==> config.mk <==
export PLATFORM = ihp-sg13g2
export DESIGN_NAME = if_fetch_unit
export DESIGN_NICKNAME = d
export VERILOG_FILES = /design/src/rtl/if_fetch_unit.sv
export SDC_FILE = /design/constraint.sdc
export NUM_CORES = 1
export LEC_CHECK = 0
export ABC_AREA = 1
export ABC_CLOCK_PERIOD_IN_PS = 6150
export BUFFER_PORTS_ARGS = -buffer_cell sg13g2_buf_2
export CAP_MARGIN = 25
export CORE_MARGIN = 35
export CORE_UTILIZATION = 60
export DETAILED_ROUTE_END_ITERATION = 10
export GPL_TIMING_DRIVEN = 0
export PLACE_DENSITY = 0.86
export SLEW_MARGIN = 20
export SYNTH_ARGS = -nofsm -noshare
export SYNTH_HDL_FRONTEND = slang
export SYNTH_SLANG_ARGS = --single-unit
==> constraint.sdc <==
create_clock -name clk -period 6.15 [get_ports clk]
set_clock_uncertainty 0.2 [all_clocks]
set_input_delay 1.23 -clock clk [delete_from_list [all_inputs] [get_ports clk]]
set_output_delay 1.23 -clock clk [all_outputs]
set_load 0.01 [all_outputs]
==> src/rtl/if_fetch_unit.sv <==
// Instruction fetch stage: in-order imem request/grant/response handshake, prefetch FIFO, IF/ID register.
// Optional: define IF_PERF_CNT_EN to add perf_fetch_cnt / perf_bubble_cnt outputs.
module if_fetch_unit #(
  parameter logic [31:0] RESET_PC   = 32'h0000_0000,
  parameter int unsigned FIFO_DEPTH = 4
) (
  input  logic        clk,
  input  logic        rst,
  output logic        imem_req,
  output logic [31:0] imem_addr,
  input  logic        imem_gnt,
  input  logic        imem_rvalid,
  input  logic [31:0] imem_rdata,
  input  logic        id_stall,
  input  logic        branch_taken,
  input  logic [31:0] branch_target,
  output logic [31:0] instruction,
  output logic [31:0] pc,
  output logic        if_valid
`ifdef IF_PERF_CNT_EN
  ,
  output logic [31:0] perf_fetch_cnt,
  output logic [31:0] perf_bubble_cnt
`endif
);

  localparam int unsigned AW = (FIFO_DEPTH > 1) ? $clog2(FIFO_DEPTH) : 1;
  localparam int unsigned CW = AW + 1;
  localparam logic [31:0] NOP = 32'h0000_0013;
  localparam logic [AW-1:0] PTR_ONE = AW'(1);
  localparam logic [CW-1:0] CNT_ONE = CW'(1);

  logic [31:0]   fpc;
  logic [31:0]   rpc;
  logic [1:0]    outstanding;
  logic [1:0]    drop;
  logic [31:0]   pc_mem  [FIFO_DEPTH];
  logic [31:0]   ins_mem [FIFO_DEPTH];
  logic [AW-1:0] rd_ptr;
  logic [AW-1:0] wr_ptr;
  logic [CW-1:0] count;

  logic        redirect;
  logic        grant;
  logic        rsp;
  logic        push;
  logic        pop;
  logic [31:0] level;
  logic [31:0] target;

  // A response with nothing outstanding is a leftover from before reset and is ignored.
  always_comb begin
    redirect  = branch_taken && !id_stall;
    target    = branch_target & ~32'd3;
    level     = 32'(count) + 32'(outstanding);
    imem_req  = rst && (level < FIFO_DEPTH) && (outstanding < 2'd2) && !redirect;
    imem_addr = fpc;
    grant     = imem_req && imem_gnt;
    rsp       = imem_rvalid && (outstanding != 2'd0);
    push      = rsp && (drop == 2'd0) && !redirect;
    pop       = !id_stall && !branch_taken && (count != '0);
  end

  always_ff @(posedge clk or negedge rst) begin
    if (!rst) begin
      fpc         <= RESET_PC;
      rpc         <= RESET_PC;
      outstanding <= '0;
      drop        <= '0;
    end else begin
      case ({grant, rsp})
        2'b10:   outstanding <= outstanding + 2'd1;
        2'b01:   outstanding <= outstanding - 2'd1;
        default: outstanding <= outstanding;
      endcase

      // Everything still in flight at a redirect belongs to the old stream.
      if (redirect) begin
        drop <= outstanding - {1'b0, rsp};
      end else if (rsp && (drop != 2'd0)) begin
        drop <= drop - 2'd1;
      end

      if (redirect) begin
        fpc <= target;
      end else if (grant) begin
        fpc <= fpc + 32'd4;
      end

      if (redirect) begin
        rpc <= target;
      end else if (push) begin
        rpc <= rpc + 32'd4;
      end
    end
  end

  always_ff @(posedge clk) begin
    if (push) begin
      pc_mem[wr_ptr]  <= rpc;
      ins_mem[wr_ptr] <= imem_rdata;
    end
  end

  always_ff @(posedge clk or negedge rst) begin
    if (!rst) begin
      rd_ptr <= '0;
      wr_ptr <= '0;
      count  <= '0;
    end else if (redirect) begin
      rd_ptr <= '0;
      wr_ptr <= '0;
      count  <= '0;
    end else begin
      if (push) begin
        wr_ptr <= wr_ptr + PTR_ONE;
      end
      if (pop) begin
        rd_ptr <= rd_ptr + PTR_ONE;
      end
      case ({push, pop})
        2'b10:   count <= count + CNT_ONE;
        2'b01:   count <= count - CNT_ONE;
        default: count <= count;
      endcase
    end
  end

  always_ff @(posedge clk or negedge rst) begin
    if (!rst) begin
      instruction <= NOP;
      pc          <= RESET_PC;
      if_valid    <= 1'b0;
    end else if (!id_stall) begin
      if (pop) begin
        instruction <= ins_mem[rd_ptr];
        pc          <= pc_mem[rd_ptr];
        if_valid    <= 1'b1;
      end else begin
        instruction <= NOP;
        if_valid    <= 1'b0;
      end
    end
  end

`ifdef IF_PERF_CNT_EN
  always_ff @(posedge clk or negedge rst) begin
    if (!rst) begin
      perf_fetch_cnt  <= '0;
      perf_bubble_cnt <= '0;
    end else if (!id_stall) begin
      if (pop) begin
        perf_fetch_cnt <= perf_fetch_cnt + 32'd1;
      end else begin
        perf_bubble_cnt <= perf_bubble_cnt + 32'd1;
      end
    end
  end
`endif

endmodule
Word-level counts from Yosys, hierarchy flattened:

Memory sizes are Yosys's and may differ from the RTL's. A register that Yosys moved wholly into a read port is not among the register bits.
Index checks and enable logic that the tools add are counted.

* add/sub/neg operators: 11
* muxes and demuxes: 17
* eq/ne operators: 4
* div/mod/pow operators: 0
* $lt $le $gt $ge: 2
* bitwise logic cells: 1
* shift-type cells: 0
* $mul: 0
* reductions and logical operators: 26

Operator list (number)
* 32-bit 2-to-1 mux: 5
* 32-bit by 3-bit adder with 32-bit output, second input constant: 2
* 2-bit nonzero test: 7
* 2-bit 2-to-1 mux: 6
* 1-bit logical AND: 11
* 2-bit by 1-bit adder with 2-bit output, second input constant: 3
* 3-bit case mux with 2 select lines: 1
* 3-bit nonzero test: 2
* 3-bit by 2-bit adder with 4-bit output: 1
* 2-bit by 1-bit equality test with 1-bit output, second input constant: 2
* 2-bit equality test, second input constant: 2
* 1-bit logical NOT: 4
* 4-bit by 3-bit less-than comparator with 1-bit output, second input constant: 1
* 2-bit case mux with 2 select lines: 1
* 2-bit by 1-bit subtractor with 2-bit output, second input constant: 2
* 3-bit by 1-bit adder with 3-bit output, second input constant: 1
* 1-bit 2-to-1 mux: 3
* 3-bit 2-to-1 mux: 1
* 3-bit by 1-bit subtractor with 3-bit output, second input constant: 1
* 2-bit logical NOT: 1
* 2-bit less-than comparator, second input constant: 1
* 2-bit AND reduction: 1
* 2-bit by 1-bit subtractor with 2-bit output: 1
* 1-bit NOT: 1

* register bits: 108
* latch bits: 0
* bits of input ports: 70
* memories kept: 2
* bits in writable memories: 256
* output and inout bits: 98
* logic and storage cells: 72
* bits in read-only memories: 0

Memory list
* ins_mem: words 4, width 32, rd ports 1, clocked after Yosys merged registers in 0, wr ports 1, line 38 `logic [31:0] ins_mem [FIFO_DEPTH];`
* pc_mem: words 4, width 32, rd ports 1, clocked after Yosys merged registers in 1, wr ports 1, line 37 `logic [31:0] pc_mem [FIFO_DEPTH];`

Longest topological paths before layout:

Gate-level depths: netlist (run 1).

* depth after elaboration: 8
* depth in mapped cells: 16
* gate-level depth less buffers: 16

Worst setup path before layout (run 1):

No wires, ideal clock.

* path kind: in2out
* from: input port id_stall
* to: output port imem_req
* path buffers: 1
* stages on the path: 3
* slack: 3.111 ns
* data required time: 4.720 ns
* data arrival time: 1.609 ns
* cell sequence: buf_1 -> nor2_1 -> nor3_1

* longest elaborated chain between the ends: 4

Ends and longest elaborated chain
* from (decl): line 14 `input logic id_stall,`
* 1-bit logical NOT
* 1-bit logical AND: line 53 `redirect = branch_taken && !id_stall;`
* 1-bit logical NOT: line 56 `imem_req = rst && (level < FIFO_DEPTH) && (outstanding < 2'd2) && !redirect;`
* 1-bit logical AND: line 56
* to (decl): line 9 `output logic imem_req,`

No other way between the ends.

Worst setup path after layout (run 1):

* from: input port rst
* to: output port imem_req

* longest elaborated chain between the ends: 3

Ends and longest elaborated chain
* from (decl): line 8 `input logic rst,`
* 1-bit logical AND (3 in series): line 56

No other way between the ends.

==> impl_results.md, run 1 <==
* Most frequent cells after synthesis: dfrbpq_1, o21ai_1, nand2_1, a21oi_1, inv_1
* Worst hold path type: register to register
* Finished Layout Cells at between 2k and 3k
* # resized after CTS at 0
* Core ar. at 52300 sq um
* Max Slew Vio Count at 0
* CP cell instances: buf_2 -> buf_1 -> buf_1 -> buf_1 -> nand3_1 -> nor3_1 -> buf_2
* Outcome: finished clean
* Max-slew headroom at 0.860
* Final period utilization at 0.638
* Synth Register Bits at 382
* Detailed-router iteration count before antenna repair at 5
* Hold slack at 0.0874 ns
* CP max stage delay at 0.27 ns
* N_diodes at 0
* Most common cell in the netlist: dfrbpq_1
* Post-place instance area at 36300 sq um
* Delay-heaviest family, CP: buffers and inverters
* Max-fanout violation count at 0
* Worst-path maximum fanout at 8
* Via count at between 15k and 20k
* Antenna violations before repair at 0
* Congestion Overflow GR at 0
* WS Path Type: primary input to output port
* Via/cell ratio at 6.35
* Worst Tran Pin Value at ~0.35 ns
* Largest net degree at the start of global routing at 9
* Fin Setup TNS at 0 ns
* Worst skew pair latency at 0.33 ns
* Simple-gate portion of the synthesized area at 0.137
* Gate Count Post-Synth at 1978
* Post-route DRC at 0
* Largest family of logic cells by synthesized area: compound AO/OA/AOI/OAI gates
* FF-to-FF Start: rpc[2]
* Final setup viols at 0
* Vias in the first global route at 16.0k
* Share of the synthesized area in the top cell type at 0.586
* Die width at approximately 300 um
* Mapped cell area at approximately 32000 sq um
* Setup ws final at 2.23 ns
* Pleak at ~1100 nW
* Tap cells at 0
* Syn_area_per_cell at 16.1 sq um
* Worst path most repeated cell: buf_1
* Reg-to-reg endpoint: rpc[30]
* Min-delay src: instruction[24]
* Design Area, Final at between 30000 and 40000 sq um
* GRT Util Overall at 0.111
* Cell variety after synth at 29
* Critical Path Stages at 7
* Clock root buffer master: buf_8
* Worst path bufs/invs at 5
* DIE AREA at 90400 sq um
* CP endpoint kind: output port
* CP Launch Type: primary input
* Final antenna-violating net count at 0
* # IOs at 168
* IO buf count at 160
* Unrepaired setup endpoints after global routing: false
* Worst Path Arrival at 2.49 ns
* First-pass GRT wire length at 118 mm
* Starting Density at 0.611
* Placed Cells at 2537
* Hold Vio Cnt, Final at 0
* Area leader, netlist: dfrbpq_1
* Ys flop type: dfrbpq_1
* Max Cap Viol at 0
* Final RePlAce weighted congestion at between 0.5 and 0.6
* Die span in y at around 300 um
* Synth top area cells: dfrbpq_1, o21ai_1, nand2_1, a21oi_1, inv_1
* Routed len/inst at 30.5 um
* Worst Setup EP: imem_req
* Dpl hpwl at 60.8 mm
* Nets@finish at approximately 2.7k
* Max Fclk at 0.255 GHz
* Clk pin slew, worst setup/hold paths at about 0.02 ns
* CP max-delay cell: buf_1
* Compound-cell area share of the yosys netlist at 0.190
* Seq/Total Area, Yosys at 0.586
* Reg2reg setup slack at approximately 3.0 ns
* Routed WL at slightly below 80 mm
* CTS max path bufs at 3
* H-tree levels at 3
* Minimum clock period at 3.92 ns
* CTS Hold Bufs at 0
* Layout Area Growth over Synthesis at 21.1%
* Peak supply drop at 4.63 mV
* Num CTS Buffers at between 50 and 60
* Worst setup path startpoint: rst
* Proportion of synthesized area in mux cells at 0.0176
* Initial DRC count at 1372
* YS warnings at 1
* Setup WS pre-CTS at 2.18 ns
* Layout cell share with drive strength beyond 1 at 0.0936
* Buffer count from post-CTS setup fixing at 0
* CTS tree: built
* XOR/XNOR Fraction of Synth Area at 0.00273
* Crit path required time at 4.72 ns
* Num rows at 60
* Worst reg-to-reg path cell count at 16
* Power Dens Cells at 226 nW/um^2
* CTS Sinks at 382
## kinds of logic (layout without fill, tap and decap cells)
kind of cell / Yosys count / after routing
flip-flops: 382 / 382
AND/OR/NAND/NOR: 563 / 563
buffers and inverters: 343 / 710
XOR/XNOR: 6 / 6
AO/OA/AOI/OAI: 651 / 651
multiplexers: 31 / 31
other: 2 / 252
## flip-flops by register name, indices dropped and copies added, names as in the netlist, 3 cells and up
| signal | cells |
|---|---|
| instruction | 32 |
| pc_mem | 120 |
| imem_addr | 30 |
| ins_mem | 128 |
| count | 3 |
| rpc | 30 |
| pc | 30 |
## area by class of cell
cell class              instances  area (sq um)
flip-flops and latches        382         18700
fillers                      2210         13600
multi-input cells            1251         11100
repair buffers                309          2530
clock buffers                  57          2390
tie cells                     252          1830
inverters                     206          1130
plain buffers                 137          1010
clock inverters                 1          7.26
## report_power, final
part	internal (W)	switching, W
logic	0.000719	0.00132
registers	0.00448	0.000301
clock network	0.00124	0.000698
total	0.00644	0.00232
## metrics by stage
step,power [W],util
final,0.00876,0.740
after global routing,0.00911,0.740
after CTS,0.00874,0.740
after detailed placement,0.00679,0.694
after global placement,0.00657,0.674
after floorplan,0.00590,-
## per-layer routing
layer | wire length [um] | GRT usage
Metal3 | 33800 | 0.170
Metal2 | 38200 | 0.277
Metal5 | 130 | 0
Metal4 | 7090 | 0.00958
## cell usage in the layout (no fill, tap or decap), types with 5 or more instances in the layout
cell type	instances
nand4_1	7
inv_1	202
buf_8	9
o21ai_1	343
dfrbpq_1	382
mux2_1	31
buf_1	283
nor2b_1	9
buf_16	48
a22oi_1	82
nor3_2	12
inv_2	5
a21oi_1	225
nand3_1	46
nor2_1	133
tiehi	248
nand2_1	339
buf_2	162
## how the worst min path moves through the flow
stage / endpoint / slack (ns) / cells after the start
floorplan: ins_mem[0][1] / 0.07 / 2
global placement: pc_mem[2][15] / 0.08 / 2
detailed placement: ins_mem[0][16] / 0.08 / 2
CTS: ins_mem[2][16] / 0.09 / 2
global route: pc_mem[2][11] / 0.10 / 2
finish: instruction[24] / 0.09 / 2
## worst reg2reg max path, stage delays in order (launching register included)
cell	delay, ns
dfrbpq_1	0.22
nand2_2	0.10
nor3_2	0.12
nand4_1	0.27
nor3_2	0.18
nand4_1	0.28
nor3_2	0.16
nand4_1	0.25
nor3_2	0.16
nand3_1	0.21
nor3_2	0.14
nand3_1	0.22
nor3_2	0.18
inv_1	0.07
nand2_1	0.05
nand3_1	0.09
a22oi_1	0.08
Note: power is estimated with default switching activity, not from simulation.
==> inputs of run 2 (changes only) <==
--- a/config.mk
+++ b/config.mk
@@ -5,15 +5,15 @@
 export SDC_FILE = /design/constraint.sdc
 export NUM_CORES = 1
 export LEC_CHECK = 0
-export ABC_AREA = 1
-export ABC_CLOCK_PERIOD_IN_PS = 6150
+export ABC_AREA = 0
+export ABC_CLOCK_PERIOD_IN_PS = 3500
 export BUFFER_PORTS_ARGS = -buffer_cell sg13g2_buf_2
 export CAP_MARGIN = 25
 export CORE_MARGIN = 35
-export CORE_UTILIZATION = 60
+export CORE_UTILIZATION = 53
 export DETAILED_ROUTE_END_ITERATION = 10
 export GPL_TIMING_DRIVEN = 0
-export PLACE_DENSITY = 0.86
+export PLACE_DENSITY = 0.8
 export SLEW_MARGIN = 20
 export SYNTH_ARGS = -nofsm -noshare
 export SYNTH_HDL_FRONTEND = slang
==> constraint.sdc (replaced) <==
create_clock -name clk -period 3.5 [get_ports clk]
set_clock_uncertainty 0.2 [all_clocks]
set_input_delay 0.7 -clock clk [delete_from_list [all_inputs] [get_ports clk]]
set_output_delay 0.7 -clock clk [all_outputs]
set_load 0.01 [all_outputs]
==> impl_results.md, run 2 <==
* Synth top area cells: dfrbpq_1, mux2_1, mux4_1, a21oi_1, xnor2_1
* Worst skew pair latency at 0.33 ns (about the same)
* Clk pin slew, worst setup/hold paths at 0.03 ns (about the same)
* Final period utilization at 0.855
* Register area at 18700 sq um (unchanged)
* Synth Register Bits at 382 (unchanged)
* CTS max path bufs at 3 (unchanged)
* Setup WS pre-CTS at 0.436 ns (-1.74 ns)
* Switching pwr at 0.00293 W (+26%)
* CTS tree: built
* Starting Density at 0.538 (-0.0738)
* Share of the synthesized area in the top cell type at 0.588 (+0.00197)
* Max Cap Viol at 0 (unchanged)
* Core ar. at 59200 sq um (+13%)
* Worst Tran Pin Value at 0.461 ns (+0.109 ns)
* Clock power share at 0.233 (+0.012)
* Max reg flops at 128 (unchanged)
* Most frequent cells in the layout: dfrbpq_1, mux2_1, tiehi
* # resized after CTS at 0 (unchanged)
* Post-route DRC at 0 (unchanged)
* Internal power at 0.0116 W (+80%)
* IO buf count at 158 (-1.3%)
* Die span in y at 315 um (+4.8%)
* CP Launch Type: primary input
* Metal2 wire length at 35.1 mm (-8.2%)
* Fin Setup TNS at 0 ns (unchanged)
* Max Slew Vio Count at 0 (unchanged)
* Worst Path Arrival at 2.09 ns (-0.40 ns)
* Nets@finish at 1921 (-28%)
* Max-fanout violation count at 0 (unchanged)
* Mapped cell area at 31800 sq um (-0.34%)
* Buffer count from post-CTS setup fixing at 0 (unchanged)
* GRT Util Overall at 0.0869 (-0.0246)
* Num rows at 64 (+6.7%)
* Most flops, register: ins_mem
* H-tree levels at 3 (unchanged)
* Commonest non-fill, non-tap cell in the layout: dfrbpq_1
* Hold Vio Cnt, Final at 0 (unchanged)
* Ys flop type: dfrbpq_1
* Max-slew headroom at 0.816 (-0.0436)
* Combinational Power Share at 0.204 (-0.029)
* CTS Sinks at 382 (unchanged)
* # IOs at 168 (unchanged)
* Routed len/inst at 36.1 um (+18%)
* Die width at 315 um (+4.8%)
* Tap cells at 0 (unchanged)
* Most frequent cells after synthesis: dfrbpq_1, mux2_1, a21oi_1, mux4_1, buf_1
* Final antenna-violating net count at 0 (unchanged)
* Syn_area_per_cell at 24.8 sq um (+54%)
* First-pass GRT wire length at 98.3 mm (-17%)
* YS warnings at 1 (unchanged)
* Unrepaired setup endpoints after global routing: false
* Setup ws final at 0.506 ns (-1.72 ns)
* Final setup viols at 0 (unchanged)
* Power Dens Cells at 380 nW/um^2 (+68%)
* Via/cell ratio at 6.22 (-2.0%)
* CTS Hold Bufs at 0 (unchanged)
* Outcome: finished clean
* Antenna violations before repair at 0 (unchanged)
* Largest registers: ins_mem (128), pc_mem (120), instruction (32)
* Minimum clock period at around 3.0 ns
* Gate Count Post-Synth at 1284 (-35%)
* WL Metal4 at 1.66 mm (-77%)
* CP max stage delay at 0.29 ns (+0.02 ns)
* Worst-path maximum fanout at 8 (unchanged)
* Num CTS Buffers at 57 (unchanged)
* Worst hold path type: register to register
* Detailed-router iteration count before antenna repair at 4 (-1)
* Overall Power at 0.0145 W (+66%)
* Crit path required time at 2.60 ns (-2.12 ns)
* Dpl hpwl at 52.6 mm (-13%)
* Cell variety after synth at 36 (+24%)
* N_diodes at 0 (unchanged)
* Switching part of the total at 0.201 (-0.0635)
* Clock root buffer master: buf_8
* Fill cells at 2655 (+20%)
* Pleak at 1600 nW (+44%)
* Layout Area Growth over Synthesis at 20.0%
* Routed WL at 66.7 mm (-16%)
* Initial DRC count at 632 (-54%)
* CP max-delay cell: buf_1
* Layout cell share with drive strength beyond 1 at 0.161 (+0.0674)
* WS Path Type: primary input to output port
* Multi-input gate area at 11300 sq um (+1.7%)
* Seq/Total Area, Yosys at 0.588 (+0.00197)
* Peak supply drop at 4.38 mV (-5.4%)
* Flop pwr share at 0.563 (+0.017)
* DIE AREA at 99300 sq um (+9.8%)
* Congestion Overflow GR at 0 (unchanged)
* Most common cell in the netlist: dfrbpq_1
* Max Fclk at 0.334 GHz
* CP cell instances: buf_2 -> buf_1 -> buf_1 -> nor2b_2 -> nand2_1 -> nor3_1 -> buf_2
* Via count at 11.5k (-30%)
* Largest net degree at the start of global routing at 9 (unchanged)
* CP endpoint kind: output port
* Final RePlAce weighted congestion at 0.541 (+0.86%)
* Vias in the first global route at 12.3k (-23%)
* Area leader, netlist: dfrbpq_1
* Metal3 WL at 29.9 mm (-12%)
[run 2: cell types whose count changed after synthesis, moves of 85 or more]
| cell | previous run | this run |
|---|---|---|
| o21ai_1 | 343 | 36 |
| a21oi_1 | 225 | 63 |
| mux2_1 | 31 | 265 |
| inv_1 | 202 | 44 |
| buf_1 | 134 | 49 |
| nor2_1 | 133 | 47 |
| nand2_1 | 339 | 40 |
[run 2: routing by layer]
metal / share of wire / track usage
Metal2: 0.53 / 0.213
Metal5: 0.0014 / 0.000346
Metal3: 0.45 / 0.140
Metal4: 0.025 / 0.00146
[run 2: critical path: cells and delay by family]
kind,cells,cell delay [ns]
buffers and inverters,4,0.79
AND/OR/NAND/NOR,3,0.60
[run 2: stage by stage]
| stage | instance area [sq um] | hold WS (ns) | std cells | utilization |
|---|---|---|---|---|
| 4_1_cts | 38200 | 0.0844 | 1850 | 0.645 |
| 6_report | 38200 | 0.0841 | 1850 | 0.645 |
| 2_1_floorplan | 33600 | 0.0622 | 1534 | - |
| 3_5_place_dp | 35800 | 0.0775 | 1792 | 0.605 |
| 3_3_place_gp | 35100 | 0.0724 | 1692 | 0.592 |
| 5_1_grt | 38200 | 0.0982 | 1850 | 0.645 |
[run 2: cell type report]
cell class,instances,share of cell area
multi-input cells,730,0.295
plain buffers,126,0.0417
inverters,44,0.00627
repair buffers,258,0.0565
clock buffers,57,0.0625
tie cells,252,0.0479
flip-flops and latches,382,0.490
clock inverters,1,0.000190
[run 2: power groups by stage]
stage	Combinational [W]	Clock, W	Sequential (W)
6_report	0.00297	0.00339	0.00817
2_1_floorplan	0.00204	0	0.00812
3_5_place_dp	0.00298	0	0.00822
5_1_grt	0.00322	0.00354	0.00827
4_1_cts	0.00301	0.00340	0.00818
3_3_place_gp	0.00283	0	0.00817
[run 2: worst paths after layout]
check                      cells past startpoint              to  slack, ns      startpoint
setup / recovery                               7        imem_req       0.51             rst
hold / removal                                 2   pc_mem[3][28]       0.08   pc_mem[3][28]
setup reg to reg                              13  ins_mem[3][17]       0.97  outstanding[0]
hold reg to reg                                2   pc_mem[3][28]       0.08   pc_mem[3][28]
max in group asynchronous                      6         rpc[25]       1.44             rst
min in group asynchronous                      2  instruction[8]       0.64             rst
[run 2: cell families after synthesis]
kind of cell	Yosys count	synth area share
muxes	328	0.226
and+or+nand+nor	213	0.0624
buffers and inverters	170	0.0576
DFF	382	0.588
other	2	0.000456
xor gates and xnor gates	51	0.0233
AOI/OAI and AO/OA	138	0.0420
==> inputs of run 3 (changes only) <==
--- a/config.mk
+++ b/config.mk
@@ -5,7 +5,7 @@
 export SDC_FILE = /design/constraint.sdc
 export NUM_CORES = 1
 export LEC_CHECK = 0
-export ABC_AREA = 0
+export ABC_AREA = 1
 export ABC_CLOCK_PERIOD_IN_PS = 3500
 export BUFFER_PORTS_ARGS = -buffer_cell sg13g2_buf_2
 export CAP_MARGIN = 25
==> impl_results.md, run 3 (synthesized netlist as in run 1, its figures left out) <==
* Die span in y at 315 um (+0.13%)
* Layout cell share with drive strength beyond 1 at 0.0936 (-0.0674)
* IO buf count at 160 (+1.3%)
* Die width at 315 um (+0.13%)
* Most flops, register: ins_mem
* Via count at 16.1k (+40%)
* Initial DRC count at 1152 (+82%)
* Pleak at 1530 nW (-4.3%)
* Finished Layout Cells at 2595 (+40%)
* Starting Density at 0.538 (+0.000783)
* Min-delay src: instruction[19]
* Layout Area Growth over Synthesis at 21.1%
* Detailed-router iteration count before antenna repair at 6 (+2)
* Reg-to-reg endpoint: imem_addr[30]
* CP endpoint kind: register
* Hold endpoint: instruction[19]
* Tap cells at 0 (unchanged)
* Num rows at 64 (unchanged)
* Routed len/inst at 30.5 um (-16%)
* Final antenna-violating net count at 0 (unchanged)
* Max Fclk at 0.320 GHz (-4.3%)
* Worst reg-to-reg path cell count at 16 (+3)
* Routed WL at 79.0 mm (+19%)
* Via/cell ratio at 6.22 (about the same)
* H-tree levels at 3 (unchanged)
* Hold Vio Cnt, Final at 0 (unchanged)
* Crit path required time at 3.49 ns (+0.89 ns)
* FF-to-FF Start: imem_addr[2]
* Post-place instance area at 36300 sq um (+1.3%)
* CTS tree: built
* Largest net degree at the start of global routing at 9 (unchanged)
* Congestion Overflow GR at 0 (unchanged)
* Fin Setup TNS at 0 ns (unchanged)
* Clk pin slew, worst setup/hold paths at 0.03 ns (about the same)
* Worst skew pair latency at 0.33 ns (about the same)
* DIE AREA at 99500 sq um (+0.26%)
* First-pass GRT wire length at 117 mm (+19%)
* Placed Cells at 2537 (+42%)
* Max Slew Vio Count at 0 (unchanged)
* Buffer count from post-CTS setup fixing at 0 (unchanged)
* WS Path Type: register to register
* Final period utilization at 0.894 (+0.0385)
* Max-slew headroom at 0.865 (+0.0490)
* Worst-path maximum fanout at 5 (-3)
* Most frequent cells in the layout: dfrbpq_1, o21ai_1, nand2_1
* Antenna violations before repair at 0 (unchanged)
* GRT Util Overall at 0.101 (+0.0143)
* Worst hold path type: register to register
* Minimum clock period at 3.13 ns (+0.135 ns)
* CP Launch Type: register
* N_diodes at 0 (unchanged)
* Worst path most repeated cell: nor3_2
* Final setup viols at 0 (unchanged)
* Core ar. at 59300 sq um (+0.20%)
* Reg2reg setup slack at 0.37 ns (-0.60 ns)
* Max-fanout violation count at 0 (unchanged)
* Vias in the first global route at 15.8k (+28%)
* Power Dens Cells at 397 nW/um^2 (+4.3%)
* Worst Tran Pin Value at 0.338 ns (-0.123 ns)
* Unrepaired setup endpoints after global routing: false
* Largest registers: ins_mem (128), pc_mem (120), instruction (32)
* Worst Path Arrival at 3.11 ns (+1.02 ns)
* Final RePlAce weighted congestion at 0.536 (-0.92%)
* CP max stage delay at 0.33 ns (+0.04 ns)
* CTS Sinks at 382 (unchanged)
* CTS Hold Bufs at 0 (unchanged)
* Worst hold path cell count at 2 (unchanged)
* Design Area, Final at 38700 sq um (+1.3%)
* Dpl hpwl at 61.5 mm (+17%)
* Peak supply drop at 8.09 mV (+85%)
* Overall Power at 0.0153 W (+5.6%)
* CP cell instances: nand2_2 -> nor3_2 -> nand4_1 -> nor3_2 -> nand4_1 -> nor3_2 -> nand4_1 -> nor3_2 -> nand3_1 -> nor3_2 -> nand3_1 -> nor2_2 -> nand2b_2 -> nand2_2 -> nand3_1 -> a22oi_1
* # resized after CTS at 0 (unchanged)
* Clock root buffer master: buf_8
* Num CTS Buffers at 57 (unchanged)
* Commonest non-fill, non-tap cell in the layout: dfrbpq_1
* Post-route DRC at 0 (unchanged)
* Max Cap Viol at 0 (unchanged)
* # IOs at 168 (unchanged)
* Max reg flops at 128 (unchanged)
* CP max-delay cell: nand4_1
* Fill cells at 2880 (+8.5%)
* CTS max path bufs at 3 (unchanged)
* Nets@finish at 2666 (+39%)
* Outcome: finished clean
[run 3: cell types whose count changed in the layout (fill, tap and decap cells not counted), sizes merged, moves of 21 or more]
cell | previous run | this run
a21oi | 63 | 225
a22oi | 31 | 82
buf | 441 | 503
inv | 45 | 207
mux2 | 265 | 31
mux4 | 63 | 0
nand2 | 40 | 343
nand3 | 21 | 46
nor2 | 47 | 134
nor4 | 21 | 0
o21ai | 36 | 343
xnor2 | 32 | 4
[run 3: worst max path at each step]
stage | start | endpoint | depth (start not counted)
2_1_floorplan | imem_addr[3] | imem_addr[30] | 16
3_5_place_dp | id_stall | pc_mem[0][29] | 14
6_report | imem_addr[2] | imem_addr[30] | 16
4_1_cts | rpc[2] | rpc[30] | 16
5_1_grt | rpc[2] | rpc[30] | 16
3_3_place_gp | rst | imem_addr[28] | 10
[run 3: power by group]
part	internal, W	total (W)	switching [W]
logic	0.00126	0.00354	0.00228
clock network	0.00217	0.00340	0.00123
registers	0.00788	0.00840	0.000527
total	0.0113	0.0153	0.00404
[run 3: per-stage QoR]
stage | util | setup slack (ns) | hold slack (ns)
3_5_place_dp | 0.612 | 0.130 | 0.0811
4_1_cts | 0.652 | 0.421 | 0.0892
2_1_floorplan | - | 1.06 | 0.0658
6_report | 0.652 | 0.371 | 0.0880
5_1_grt | 0.652 | 0.0695 | 0.0950
3_3_place_gp | 0.593 | -0.348 | 0.0768
[run 3: critical path: cells and delay by family (launching register included)]
family | cells | cell delay [ns]
simple gates | 15 | 2.49
flops | 1 | 0.20
compound gates | 1 | 0.10
[run 3: per-layer routing]
metal   GRT usage  vias to the layer above  routed length (um)
Metal5          0                        -                  79
Metal1          -                     7876                   -
Metal2      0.250                     7505               38900
Metal3      0.160                      744               34800
Metal4    0.00389                       16                5180
[run 3: area by class of cell]
type                            count  area (sq um)  share of cell area
Buffer                            137          1010              0.0260
Clock buffer                       57          2390              0.0618
Clock inverter                      1          7.26            0.000188
Inverter                          206          1130              0.0292
Multi-Input combinational cell   1251         11100               0.286
Sequential cell                   382         18700               0.484
Tie cell                          252          1830              0.0473
Timing Repair Buffer              309          2530              0.0655
